[src/rtl/run_ctrl.sv]
// run_ctrl: run/halt controller producing the SAP-2 core clock enable.
// Supports free-run, single-instruction step, host halt, NUM_BP address
// breakpoints and a per-run cycle timeout. The reason for the last stop is
// latched in halt_cause_o.
//
// Ports:
//   clk, reset            clock, async active-low reset
//   cmd_valid/cmd_ready   command handshake (ready tied high)
//   cmd_op                0 NOP 1 RUN 2 STEP 3 HALT 4 SET_BP 5 CLR
//   cmd_addr/bp_idx/bp_en breakpoint write payload for SET_BP
//   pc_i, instr_boundary_i, cpu_halt_i   core status
//   timeout_limit_i       max enabled cycles per RUN/STEP (0 = unlimited)
//   clk_en_o, halted_o    core enable / halted status
//   halt_cause_o          0 NONE 1 HLT 2 BREAK 3 STEP 4 TIMEOUT 5 USER
//   bp_hit_idx_o          lowest breakpoint slot matched at last BREAK
//   cycle_count_o         enabled cycles since last RUN/STEP accept
//   cmd_err_o             one-cycle pulse for an illegal command

// One breakpoint channel: enable + address, compared against the live PC.
module run_ctrl_bp #(
  parameter int ADDR_WIDTH = 8
) (
  input  logic                  clk,
  input  logic                  reset,
  input  logic                  wr,
  input  logic                  clr,
  input  logic                  en_in,
  input  logic [ADDR_WIDTH-1:0] addr_in,
  input  logic [ADDR_WIDTH-1:0] pc,
  output logic                  match
);
  logic                  en;
  logic [ADDR_WIDTH-1:0] addr;

  always_ff @(posedge clk or negedge reset) begin
    if (!reset) begin
      en   <= 1'b0;
      addr <= '0;
    end else if (wr) begin
      en   <= en_in;
      addr <= addr_in;
    end else if (clr) begin
      en   <= 1'b0;
    end
  end

  assign match = en && (addr == pc);
endmodule

module run_ctrl #(
  parameter int ADDR_WIDTH = 8,
  parameter int NUM_BP     = 4,
  parameter int CYC_WIDTH  = 16,
  localparam int IDX_W     = (NUM_BP > 1) ? $clog2(NUM_BP) : 1
) (
  input  logic                  clk,
  input  logic                  reset,
  input  logic                  cmd_valid,
  output logic                  cmd_ready,
  input  logic [2:0]            cmd_op,
  input  logic [ADDR_WIDTH-1:0] cmd_addr,
  input  logic [IDX_W-1:0]      cmd_bp_idx,
  input  logic                  cmd_bp_en,
  input  logic [ADDR_WIDTH-1:0] pc_i,
  input  logic                  instr_boundary_i,
  input  logic                  cpu_halt_i,
  input  logic [CYC_WIDTH-1:0]  timeout_limit_i,
  output logic                  clk_en_o,
  output logic                  halted_o,
  output logic [2:0]            halt_cause_o,
  output logic [IDX_W-1:0]      bp_hit_idx_o,
  output logic [CYC_WIDTH-1:0]  cycle_count_o,
  output logic                  cmd_err_o
);
  localparam logic [2:0] OP_NOP = 3'd0, OP_RUN = 3'd1, OP_STEP = 3'd2,
                         OP_HALT = 3'd3, OP_SET_BP = 3'd4, OP_CLR = 3'd5;
  localparam logic [2:0] C_NONE = 3'd0, C_HLT = 3'd1, C_BREAK = 3'd2,
                         C_STEP = 3'd3, C_TMO = 3'd4, C_USER = 3'd5;

  typedef enum logic [1:0] {S_HALTED, S_RUNNING, S_STEPPING} state_t;

  state_t state, state_nxt;
  logic   skip_bp;
  logic   active, halted, stop, go_ok, set_acc, clr_acc, err_nxt;
  logic   c_hlt, c_user, c_brk, c_step, c_tmo;
  logic   bp_any;
  logic [2:0]        stop_cause;
  logic [IDX_W-1:0]  bp_idx;
  logic [NUM_BP-1:0] bp_match, bp_wr;

  assign cmd_ready = 1'b1;
  assign halted    = (state == S_HALTED);
  assign active    = !halted;
  assign halted_o  = halted;
  assign set_acc   = halted && cmd_valid && (cmd_op == OP_SET_BP);
  assign clr_acc   = halted && cmd_valid && (cmd_op == OP_CLR);

  genvar k;
  generate
    for (k = 0; k < NUM_BP; k++) begin : g_bp
      assign bp_wr[k] = set_acc && (cmd_bp_idx == IDX_W'(k));
      run_ctrl_bp #(.ADDR_WIDTH(ADDR_WIDTH)) u_bp (
        .clk(clk), .reset(reset), .wr(bp_wr[k]), .clr(clr_acc),
        .en_in(cmd_bp_en), .addr_in(cmd_addr), .pc(pc_i), .match(bp_match[k])
      );
    end
  endgenerate

  // Lowest matching slot wins: scan high to low so lower k overwrites.
  always_comb begin
    bp_any = |bp_match;
    bp_idx = '0;
    for (int i = NUM_BP - 1; i >= 0; i--)
      if (bp_match[i]) bp_idx = IDX_W'(i);
  end

  // Stop is purely combinational so the gated edge never reaches the core.
  assign c_hlt  = active && cpu_halt_i;
  assign c_user = active && cmd_valid && (cmd_op == OP_HALT);
  assign c_brk  = active && instr_boundary_i && !skip_bp && bp_any;
  assign c_step = (state == S_STEPPING) && instr_boundary_i && !skip_bp;
  assign c_tmo  = active && (timeout_limit_i != '0) &&
                  (cycle_count_o == timeout_limit_i);
  assign stop   = c_hlt || c_user || c_brk || c_step || c_tmo;
  assign go_ok  = halted && cmd_valid && !cpu_halt_i &&
                  ((cmd_op == OP_RUN) || (cmd_op == OP_STEP));

  always_comb begin
    stop_cause = C_NONE;
    if      (c_hlt)  stop_cause = C_HLT;
    else if (c_user) stop_cause = C_USER;
    else if (c_brk)  stop_cause = C_BREAK;
    else if (c_step) stop_cause = C_STEP;
    else if (c_tmo)  stop_cause = C_TMO;
  end

  always_comb begin
    err_nxt = 1'b0;
    if (cmd_valid) begin
      case (cmd_op)
        OP_NOP, OP_HALT:    err_nxt = 1'b0;
        OP_RUN, OP_STEP:    err_nxt = active || cpu_halt_i;
        OP_SET_BP, OP_CLR:  err_nxt = active;
        default:            err_nxt = 1'b1;
      endcase
    end
  end

  // FSM: next state and clock enable.
  always_comb begin
    state_nxt = state;
    clk_en_o  = 1'b0;
    case (state)
      S_HALTED: begin
        if (go_ok) state_nxt = (cmd_op == OP_RUN) ? S_RUNNING : S_STEPPING;
      end
      S_RUNNING, S_STEPPING: begin
        clk_en_o = !stop;
        if (stop) state_nxt = S_HALTED;
      end
      default: state_nxt = S_HALTED;
    endcase
  end

  always_ff @(posedge clk or negedge reset) begin
    if (!reset) state <= S_HALTED;
    else        state <= state_nxt;
  end

  always_ff @(posedge clk or negedge reset) begin
    if (!reset) begin
      halt_cause_o  <= C_NONE;
      bp_hit_idx_o  <= '0;
      cycle_count_o <= '0;
      cmd_err_o     <= 1'b0;
      skip_bp       <= 1'b0;
    end else begin
      cmd_err_o <= err_nxt;
      if (go_ok) begin
        cycle_count_o <= '0;
        halt_cause_o  <= C_NONE;
        skip_bp       <= 1'b1;
      end else if (clr_acc) begin
        halt_cause_o <= C_NONE;
      end else if (active && stop) begin
        halt_cause_o <= stop_cause;
        if (stop_cause == C_BREAK) bp_hit_idx_o <= bp_idx;
      end
      if (clk_en_o) begin
        if (cycle_count_o != '1) cycle_count_o <= cycle_count_o + 1'b1;
        if (instr_boundary_i)    skip_bp <= 1'b0;
      end
    end
  end
endmodule

[config.mk]
export PLATFORM = ihp-sg13g2
export DESIGN_NAME = run_ctrl
export DESIGN_NICKNAME = d
export VERILOG_FILES = /design/src/rtl/run_ctrl.sv
export SDC_FILE = /design/constraint.sdc
export NUM_CORES = 1
export LEC_CHECK = 0
export ABC_AREA = 1
export BUFFER_PORTS_ARGS = -buffer_cell sg13g2_buf_1
export CORE_MARGIN = 22
export CORE_UTILIZATION = 60
export DETAILED_ROUTE_END_ITERATION = 6
export GPL_TIMING_DRIVEN = 0
export PLACE_DENSITY = 0.93
export REMOVE_ABC_BUFFERS = 1
export SETUP_SLACK_MARGIN = 0.15
export SYNTH_ARGS = -nofsm -noshare
export SYNTH_HDL_FRONTEND = slang
export SYNTH_SLANG_ARGS = --single-unit
[constraint.sdc]
create_clock -name clk -period 3.2 [get_ports clk]
set_clock_uncertainty 0.05 [all_clocks]
set_input_delay 0.48 -clock clk [delete_from_list [all_inputs] [get_ports clk]]
set_output_delay 0.48 -clock clk [all_outputs]
set_load 0.01 [all_outputs]
==> metrics.md, run 1 <==
| Metric | Value |
|---|---|
| Outcome | finished, violations left |
| Violated checks | fanout limit |
| Diode count | 0 |
| PortBufs | 66 |
| Layout area overhead | 13.6% |
| Fin area | 7490 um2 |
| Post-CTS Setup Inserts | 0 |
| Distinct cell type count after synthesis | 30 |
| Slowest stage cell, crit path | dfrbpq_1 |
| Worst path max stage delay | 0.22 ns |
| CP arrival | 1.97 ns |
| Pins over their fanout limit | 1 |
| Max Cap Viol | 0 |
| Max VDD drop | 0.00214 V |
| TNS Setup | 0 ns |
| Tcrit/Tclk final | 0.781 |
| Vias | 3678 |
| Vias in the first global route | 3586 |
| Num rows | 27 |
| Tap cell count | 0 |
| FF-to-FF path depth | 11 |
| Fill cells | 499 |
| Worst hold slack | 0.238 ns |
| Syn_area_per_cell | 13.7 um2 |
| CP Cell Sequence | inv_1 -> nand2_1 -> inv_1 -> nor4_1 -> a21oi_1 -> nand2_1 -> inv_1 -> nand3_1 -> buf_1 -> inv_1 -> buf_1 |
| Relative slew slack | 0.858 |
| Post-DP HPWL | 11.7 mm |
| Routed len/inst | 25.5 um |
| Hold buffer count at CTS | 0 |
| Fmax | 400 MHz |
| CP Max Fanout | 8 |
| Residual DRC count | 0 |
| Share of cells above drive strength 1 | 0.0485 |
| CTS sink count | 61 |
| Die height | 149 um |
| Yosys top cell area share | 0.453 |
| CTS H-Tree Depth | 4 |
| Final hold viol count | 0 |
| Largest net degree at the start of global routing | 17 |
| CP Launch Type | register |
| Most common cell after layout, fill and taps aside | nand2_1 |
| Power per cell area | 294 nW/um2 |
| CTS tree | built |
| Crit path capture type | output port |
| Die area | 22100 um2 |
| Die X | 149 um |
| Dominant cell type by area after synthesis | dfrbpq_1 |
| First-pass DRT Iterations | 5 |
| Most common cell on crit path | inv_1 |
| YS warnings | 1 |
| Clock Tree Buf Depth | 2 |
| Routed vias/inst | 6.37 |
| #FFs+latches synth | 61 |
| Worst Path Class, Setup | register to output port |
| GP Congestion | 0.563 |
| LEAKAGE | 242 nW |
| Tot GR Track Use | 0.0934 |
| Dpl ws | 0.694 ns |
| Most frequent cells in the layout | 103 x nand2_1, 90 x buf_1, 67 x inv_1 |
| Synth Cell Area | 6590 um2 |
| RSZ-0062 raised after global routing | false |
| Crit path required time | 2.67 ns |
| Starting Density | 0.617 |
| Core Util, Final | 0.701 |
| Primary FF master, synth | dfrbpq_1 |
| CTS buffer count | 17 |
| Max-slew violation count | 0 |
| Seq/Total Area, Yosys | 0.453 |
| Core area | 10700 um2 |
| Clock Latency Late Sink | 0.33 ns |
| Top cells by area, synth | dfrbpq_1 45%, nand2_1 11%, o21ai_1 7.2%, inv_1 5.3%, nor2_1 4.5% |
| Slew @ Worst Pin | 0.355 ns |
| Net total in the final layout | 619 |
| Initial drt markers | 232 |
| Cts repair resizes | 0 |
| FF-to-FF setup slack | 0.93 ns |
| Fin crit period | 2.50 ns |
| Final Setup Violations | 0 |
| CTS Root Cell | buf_4 |
| Hold path depth | 2 |
| Hold Path Class | register to register |
| First-pass GRT wire length | 23.0 mm |
| Remaining Overflow, GRT | 0 |
| Ports | 68 |
| Antenna violations before repair | 0 |
| Setup WS post-layout | 0.702 ns |
| Cells after Synth | 481 |
| Routed Antenna Nets | 0 |
| Post-DP Area | 7080 um2 |
| Drt total wl | 14.7 mm |
| Clock transition at path regs | 0.03 ns |
[path summary, 6_finish.rpt]
path,from,endpoint
worst max-delay path,state[0]$_DFFE_PN0P_,clk_en_o
worst min-delay path,bp_hit_idx_o[1]$_DFFE_PN0P_,bp_hit_idx_o[1]$_DFFE_PN0P_
worst max register to register,cycle_count_o[0]$_DFF_PN0_,cycle_count_o[1]$_DFF_PN0_
worst min register to register,bp_hit_idx_o[1]$_DFFE_PN0P_,bp_hit_idx_o[1]$_DFFE_PN0P_
max in group asynchronous,reset,g_bp[1].u_bp.addr[1]$_DFFE_PN0P_
min in group asynchronous,reset,g_bp[3].u_bp.addr[2]$_DFFE_PN0P_
[sequential cells by signal, indices dropped and copies added, names as in the netlist]
register and flops:
bp_hit_idx_o 2, cmd_err_o 1, cycle_count_o 16, g_bp.u_bp.addr 32, g_bp.u_bp.en 4, halt_cause_o 3, skip_bp 1, state 2
[metal layers]
layer   part of all wire  wire, um  up-vias  track usage
Metal5            0.0040        59        -            0
Metal4             0.066       977        5      0.00509
Metal3              0.43      6280      192        0.140
Metal2              0.50      7390     1685        0.243
Metal1                 -         -     1796            -
[stage by stage]
stage | std cells | power [mW]
2_1_floorplan | 467 | 1.47
3_3_place_gp | 533 | 1.58
3_5_place_dp | 557 | 1.60
4_1_cts | 577 | 2.20
5_1_grt | 577 | 2.27
6_report | 577 | 2.20
[where the power goes]
part	internal [mW]	total, mW	switching (mW)
Sequential	1.20	1.28	0.0789
Combinational	0.137	0.321	0.184
Clock	0.379	0.599	0.220
[cells by family (layout without fill, tap and decap cells)]
family / after synthesis / in the layout / synth area share
xor+xnor: 27 / 27 / 0.0595
simple gates: 229 / 229 / 0.286
compound gates: 84 / 84 / 0.121
other cells: 1 / 1 / 0.00110
buf+inv: 79 / 175 / 0.0787
flops: 61 / 61 / 0.453
[synth_stat cells (2+ instances only)]
cell,instances
nand2_1,103
inv_1,64
dfrbpq_1,61
o21ai_1,52
nor2_1,41
nand3_1,26
a22oi_1,19
nor3_1,14
xnor2_1,14
xor2_1,13
a21oi_1,12
nor2b_1,12
buf_1,11
nand2b_1,8
nor4_1,7
nor2_2,4
and2_1,3
nor3_2,3
nand3b_1,2
nor2b_2,2
[final cells by class]
cell class / count / area [um2] / area share
tie: 1 / 7.26 / 0.000969
clock inverter: 3 / 16.3 / 0.00218
sequential: 61 / 2990 / 0.399
clock buffer: 17 / 392 / 0.0523
timing repair buffer: 90 / 653 / 0.0872
multi-input combinational: 340 / 3080 / 0.411
inverter: 65 / 356 / 0.0475
[critical path, delay by kind of cell, from the launching register on]
kind            cells  cell delay (ns)
flops               1             0.22
buf+inv             6             0.80
compound gates      1             0.14
simple gates        4             0.48
(Power assumes the default switching activity.)
==> run 2: changes to the inputs <==
--- a/config.mk
+++ b/config.mk
@@ -8,10 +8,10 @@
 export ABC_AREA = 1
 export BUFFER_PORTS_ARGS = -buffer_cell sg13g2_buf_1
 export CORE_MARGIN = 22
-export CORE_UTILIZATION = 60
+export CORE_UTILIZATION = 52
 export DETAILED_ROUTE_END_ITERATION = 6
 export GPL_TIMING_DRIVEN = 0
-export PLACE_DENSITY = 0.93
+export PLACE_DENSITY = 0.86
 export REMOVE_ABC_BUFFERS = 1
 export SETUP_SLACK_MARGIN = 0.15
 export SYNTH_ARGS = -nofsm -noshare
==> constraint.sdc (replaced) <==
create_clock -name clk -period 2.25 [get_ports clk]
set_clock_uncertainty 0.05 [all_clocks]
set_input_delay 0.3375 -clock clk [delete_from_list [all_inputs] [get_ports clk]]
set_output_delay 0.3375 -clock clk [all_outputs]
set_load 0.01 [all_outputs]
==> run 2 against run 1 <==
The flow still finishes with violations (fanout limit). Clock power is 41% higher. Non-clock buffer count is 9 higher. Global-route usage is 1.2 points lower. First-iteration DRC count is 21% lower. Clock-buffer cell count stayed put. Total power is 43% higher. Combinational power is 44% higher. Via count is 0.33% lower. Final cell count is 1.6% higher. Hold slack worse by 0.11 ns.
==> metrics.md, run 2 (same netlist as run 1, synthesis figures left out) <==
| Metric | Value |
|---|---|
| Power per cell area | 412 nW/um2 |
| Worst Setup SP | state[1]$_DFFE_PN0P_ |
| CP Max Fanout | 8 |
| Tap cell count | 0 |
| Fmax | 513 MHz |
| Ports | 68 |
| Core area | 12300 um2 |
| Die height | 157 um |
| Slew @ Worst Pin | 0.356 ns |
| Clock Tree Buf Depth | 2 |
| Drt total wl | 14.5 mm |
| Clock transition at path regs | 0.03 ns |
| FF-to-FF path depth | 11 |
| Share of cells above drive strength 1 | 0.0751 |
| WL Metal2 | 7.31 mm |
| Layout area overhead | 15.5% |
| Fin crit period | 1.95 ns |
| CP arrival | 1.56 ns |
| Die area | 24500 um2 |
| First-pass DRT Iterations | 5 |
| Hold Path Class | primary input to register |
| Clock Latency Late Sink | 0.33 ns |
| Worst hold slack | 0.127 ns |
| CTS sink count | 61 |
| Outcome | finished, violations left |
| Max Cap Viol | 0 |
| Hold buffer count at CTS | 0 |
| CTS buffer count | 17 |
| Tcrit/Tclk final | 0.867 |
| Die X | 157 um |
| LEAKAGE | 333 nW |
| Routed len/inst | 24.8 um |
| CTS Root Cell | buf_4 |
| Antenna violations before repair | 0 |
| Vias in the first global route | 3584 |
| Final hold viol count | 0 |
| Final Setup Violations | 0 |
| GP Congestion | 0.550 |
| Tot GR Track Use | 0.0819 |
| Crit path capture type | output port |
| Worst setup path end | clk_en_o |
| Routed vias/inst | 6.26 |
| Placed cell count | 558 |
| Num rows | 29 |
| Max-slew violation count | 0 |
| Initial drt markers | 183 |
| Pins over their fanout limit | 1 |
| Vias | 3666 |
| Metal4 wire length | 989 um |
| Residual DRC count | 0 |
| Net total in the final layout | 628 |
| Remaining Overflow, GRT | 0 |
| Fin cells | 586 |
| Max FFs per register | 32 |
| Starting Density | 0.535 |
| CP Launch Type | register |
| FF-to-FF setup slack | 0.32 ns |
| Routed Antenna Nets | 0 |
| Post-DP HPWL | 11.5 mm |
| Diode count | 0 |
| Max VDD drop | 0.00341 V |
| Worst R2R Start | cycle_count_o[0]$_DFF_PN0_ |
| Crit path required time | 1.86 ns |
| Relative slew slack | 0.858 |
| Worst Path Class, Setup | register to output port |
| Fill cells | 658 |
| Violated checks | fanout limit |
| Metal3 WL | 6.24 mm |
| CTS tree | built |
| RSZ-0062 raised after global routing | false |
| CTS H-Tree Depth | 4 |
| Largest reg by FF count | g_bp.u_bp.addr |
| First-pass GRT wire length | 22.5 mm |
| Largest net degree at the start of global routing | 17 |
| Largest registers | g_bp.u_bp.addr x32, cycle_count_o x16, g_bp.u_bp.en x4 |
| Most common cell after layout, fill and taps aside | nand2_1 |
| PortBufs | 66 |
| Most frequent cells in the layout | 101 x nand2_1, 98 x buf_1, 63 x inv_1 |
| Top layer in use | Metal4 |
| R2R Path End | cycle_count_o[3]$_DFF_PN0_ |
## run 2: area by class of cell
class | instances | area, um2 | share of cell area
Timing Repair Buffer | 99 | 726 | 0.0954
Clock inverter | 3 | 16.3 | 0.00215
Tie cell | 1 | 7.26 | 0.000954
Multi-Input combinational cell | 340 | 3100 | 0.408
Inverter | 65 | 370 | 0.0486
Sequential cell | 61 | 3000 | 0.394
Clock buffer | 17 | 392 | 0.0515
## run 2: critical path, stage by stage (launching register included)
cell,delay [ns]
dfrbpq_1,0.21
inv_1,0.06
nand2_2,0.08
o21ai_1,0.06
nor3_1,0.10
nand2_1,0.08
nor2_1,0.10
nand2_2,0.09
nand2_1,0.07
inv_1,0.04
nand3_1,0.05
buf_4,0.14
inv_4,0.06
buf_1,0.10
## run 2: through the flow
| step | worst slack [ns] | util | area (um2) | setup TNS, ns | total power [mW] |
|---|---|---|---|---|---|
| finish | 0.300 | 0.618 | 7610 | 0 | 3.14 |
| global route | 0.153 | 0.618 | 7610 | 0 | 3.27 |
| CTS | 0.163 | 0.610 | 7510 | 0 | 3.13 |
| detailed placement | 0.0689 | 0.576 | 7090 | 0 | 2.28 |
| global placement | -0.258 | 0.561 | 6910 | -0.555 | 2.24 |
| floorplan | 0.364 | - | 6430 | 0 | 2.10 |
## run 2: repair_timing
item	in CTS	in global routing
resized for setup	4	15
setup endpoints to repair	6	12
pin swaps	1	4
hold endpoints to repair	0	0
setup buffers	1	7
## run 2: metal layers
layer | up-vias | track usage
Metal1 | 1814 | -
Metal5 | - | 0
Metal4 | 0 | 0.00152
Metal3 | 166 | 0.127
Metal2 | 1686 | 0.209
## run 2: power by group
part           switching (mW)  internal (mW)  total, mW
clock network           0.308          0.538      0.847
logic                   0.262          0.200      0.462
registers               0.114           1.71       1.83
## run 2: worst min-delay path by stage
| stage | start | slack [ns] | depth (start not counted) | to |
|---|---|---|---|---|
| finish | instr_boundary_i | 0.13 | 2 | skip_bp$_DFF_PN0_ |
| global route | instr_boundary_i | 0.10 | 2 | skip_bp$_DFF_PN0_ |
| CTS | instr_boundary_i | 0.11 | 2 | skip_bp$_DFF_PN0_ |
| detailed placement | halt_cause_o[2]$_DFFE_PN0P_ | 0.23 | 2 | halt_cause_o[2]$_DFFE_PN0P_ |
| global placement | halt_cause_o[2]$_DFFE_PN0P_ | 0.23 | 2 | halt_cause_o[2]$_DFFE_PN0P_ |
| floorplan | g_bp[0].u_bp.addr[2]$_DFFE_PN0P_ | 0.22 | 2 | g_bp[0].u_bp.addr[2]$_DFFE_PN0P_ |
==> run 3: changes to the inputs <==
--- a/config.mk
+++ b/config.mk
@@ -11,6 +11,7 @@
 export CORE_UTILIZATION = 52
 export DETAILED_ROUTE_END_ITERATION = 6
 export GPL_TIMING_DRIVEN = 0
+export MAX_ROUTING_LAYER = Metal4
 export PLACE_DENSITY = 0.86
 export REMOVE_ABC_BUFFERS = 1
 export SETUP_SLACK_MARGIN = 0.15
==> run 3 against run 2 <==
The run still ends with fanout limit unresolved. Die area unchanged. Sequential power about the same. Largest power group unchanged. Utilization stayed put. Critical endpoint unchanged.
==> metrics.md, run 3 (same netlist as run 1, synthesis figures left out) <==
| Metric | Value |
|---|---|
| Routed len/inst | 24.8 um |
| Most common cell after layout, fill and taps aside | nand2_1 |
| Max-slew violation count | 0 |
| Fmax | 511 MHz |
| Power per cell area | 412 nW/um2 |
| Outcome | finished, violations left |
| First-pass DRT Iterations | 4 |
| Worst hold slack | 0.131 ns |
| Worst Path Class, Setup | register to output port |
| First-pass GRT wire length | 22.6 mm |
| Drt total wl | 14.5 mm |
| Num rows | 29 |
| Hold EP | skip_bp$_DFF_PN0_ |
| Hold buffer count at CTS | 0 |
| Die area | 24500 um2 |
| Combinational share of power | 0.147 |
| Tot GR Track Use | 0.114 |
| Net total in the final layout | 628 |
| CTS Root Cell | buf_4 |
| Remaining Overflow, GRT | 0 |
| Fill cells | 658 |
| Final hold viol count | 0 |
| Fin crit period | 1.96 ns |
| Area of the multi-input gates | 3100 um2 |
| Clock Latency Late Sink | 0.33 ns |
| Hold path depth | 2 |
| Metal3 WL | 6.20 mm |
| Flop pwr share | 0.583 |
| Post-DP HPWL | 11.5 mm |
| Clk pwr share | 0.270 |
| Largest net degree at the start of global routing | 17 |
| Core Util, Final | 0.618 |
| Vias | 3625 |
| Die height | 157 um |
| Clock transition at path regs | 0.03 ns |
| Top layer in use | Metal4 |
| CTS buffer count | 17 |
| Final Setup Violations | 0 |
| Largest reg by FF count | g_bp.u_bp.addr |
| Pint | 2.45 mW |
| Ports | 68 |
| Starting Density | 0.535 |
| CTS tree | built |
| Switching share of total power | 0.218 |
| Max VDD drop | 0.00341 V |
| Tcrit/Tclk final | 0.869 |
| FF-to-FF setup slack | 0.30 ns |
| Vias in the first global route | 3616 |
| CP arrival | 1.57 ns |
| Max FFs per register | 32 |
| Slew @ Worst Pin | 0.354 ns |
| Hold Path Class | primary input to register |
| CTS sink count | 61 |
| Worst Hold Launch | instr_boundary_i |
| RSZ-0062 raised after global routing | false |
| CTS H-Tree Depth | 4 |
| Largest registers | g_bp.u_bp.addr x32, cycle_count_o x16, g_bp.u_bp.en x4 |
| Initial drt markers | 200 |
| Psw | 682 uW |
| GP Congestion | 0.685 |
| Antenna violations before repair | 0 |
| Die X | 157 um |
| Clock Tree Buf Depth | 2 |
| Relative slew slack | 0.859 |
| Layout area overhead | 15.5% |
| Residual DRC count | 0 |
| Metal4 wire length | 1.03 mm |
| Violated checks | fanout limit |
| TNS Setup | 0 ns |
| Routed vias/inst | 6.19 |
| CP Max Fanout | 8 |
| Pins over their fanout limit | 1 |
| WL Metal2 | 7.32 mm |
| Register area | 3000 um2 |
| Share of cells above drive strength 1 | 0.0751 |
| Max Cap Viol | 0 |
| R2R Path End | cycle_count_o[3]$_DFF_PN0_ |
| Routed Antenna Nets | 0 |
| Crit path required time | 1.86 ns |
| Crit path capture type | output port |
| Most frequent cells in the layout | 101 x nand2_1, 98 x buf_1, 63 x inv_1 |
| Core area | 12300 um2 |
| PortBufs | 66 |
| Diode count | 0 |
| Tap cell count | 0 |
| Worst R2R Start | cycle_count_o[0]$_DFF_PN0_ |
| LEAKAGE | 333 nW |
| FF-to-FF path depth | 11 |
| Total power | 3.13 mW |
| CP Launch Type | register |
run 3: cell counts in the layout (fill, tap and decap cells not counted):
No cell type changed its count.
run 3: critical path: stages, from the launching register on:
cell and delay, ns:
dfrbpq_2 0.21, inv_1 0.05, nand2_2 0.08, o21ai_1 0.06
nor3_1 0.11, nand2_1 0.08, nor2_1 0.10, nand2_2 0.09
nand2_1 0.07, inv_1 0.04, nand3_1 0.05, buf_4 0.14
inv_4 0.06, buf_1 0.10
run 3: worst max-delay path by stage:
stage	from	endpoint	slack, ns
after floorplan	pc_i[4]	clk_en_o	0.36
after global placement	pc_i[4]	clk_en_o	-0.26
after detailed placement	pc_i[7]	clk_en_o	0.07
after CTS	cycle_count_o[7]$_DFF_PN0_	clk_en_o	0.16
after global routing	state[1]$_DFFE_PN0P_	clk_en_o	0.15
final	state[0]$_DFFE_PN0P_	clk_en_o	0.29
run 3: area by class of cell:
type | instances | area share
Multi-Input combinational cell | 340 | 0.408
Sequential cell | 61 | 0.394
Timing Repair Buffer | 99 | 0.0954
Clock buffer | 17 | 0.0515
Inverter | 65 | 0.0486
Clock inverter | 3 | 0.00215
Tie cell | 1 | 0.000954
run 3: power groups by stage:
stage,Combinational [mW],Sequential (mW),Clock [mW]
floorplan,0.284,1.81,0
global placement,0.413,1.83,0
detailed placement,0.448,1.83,0
CTS,0.451,1.82,0.860
global route,0.512,1.84,0.918
finish,0.462,1.83,0.845
run 3: per-stage QoR:
stage / worst slack (ns) / instances / area [um2]
CTS: 0.163 / 579 / 7510
floorplan: 0.364 / 467 / 6430
detailed placement: 0.0689 / 558 / 7090
finish: 0.294 / 586 / 7610
global placement: -0.258 / 533 / 6910
global route: 0.155 / 586 / 7610
run 3: repair_timing:
item	CTS	global route
setup buffers	1	7
pin swaps	1	4
resized for setup	4	15
endpoints found under the setup margin	6	12
run 3: metal layers:
metal | vias to the layer above | track usage
Metal5 | - | -
Metal2 | 1629 | 0.209
Metal1 | 1812 | -
Metal3 | 184 | 0.127
Metal4 | 0 | 0.00152
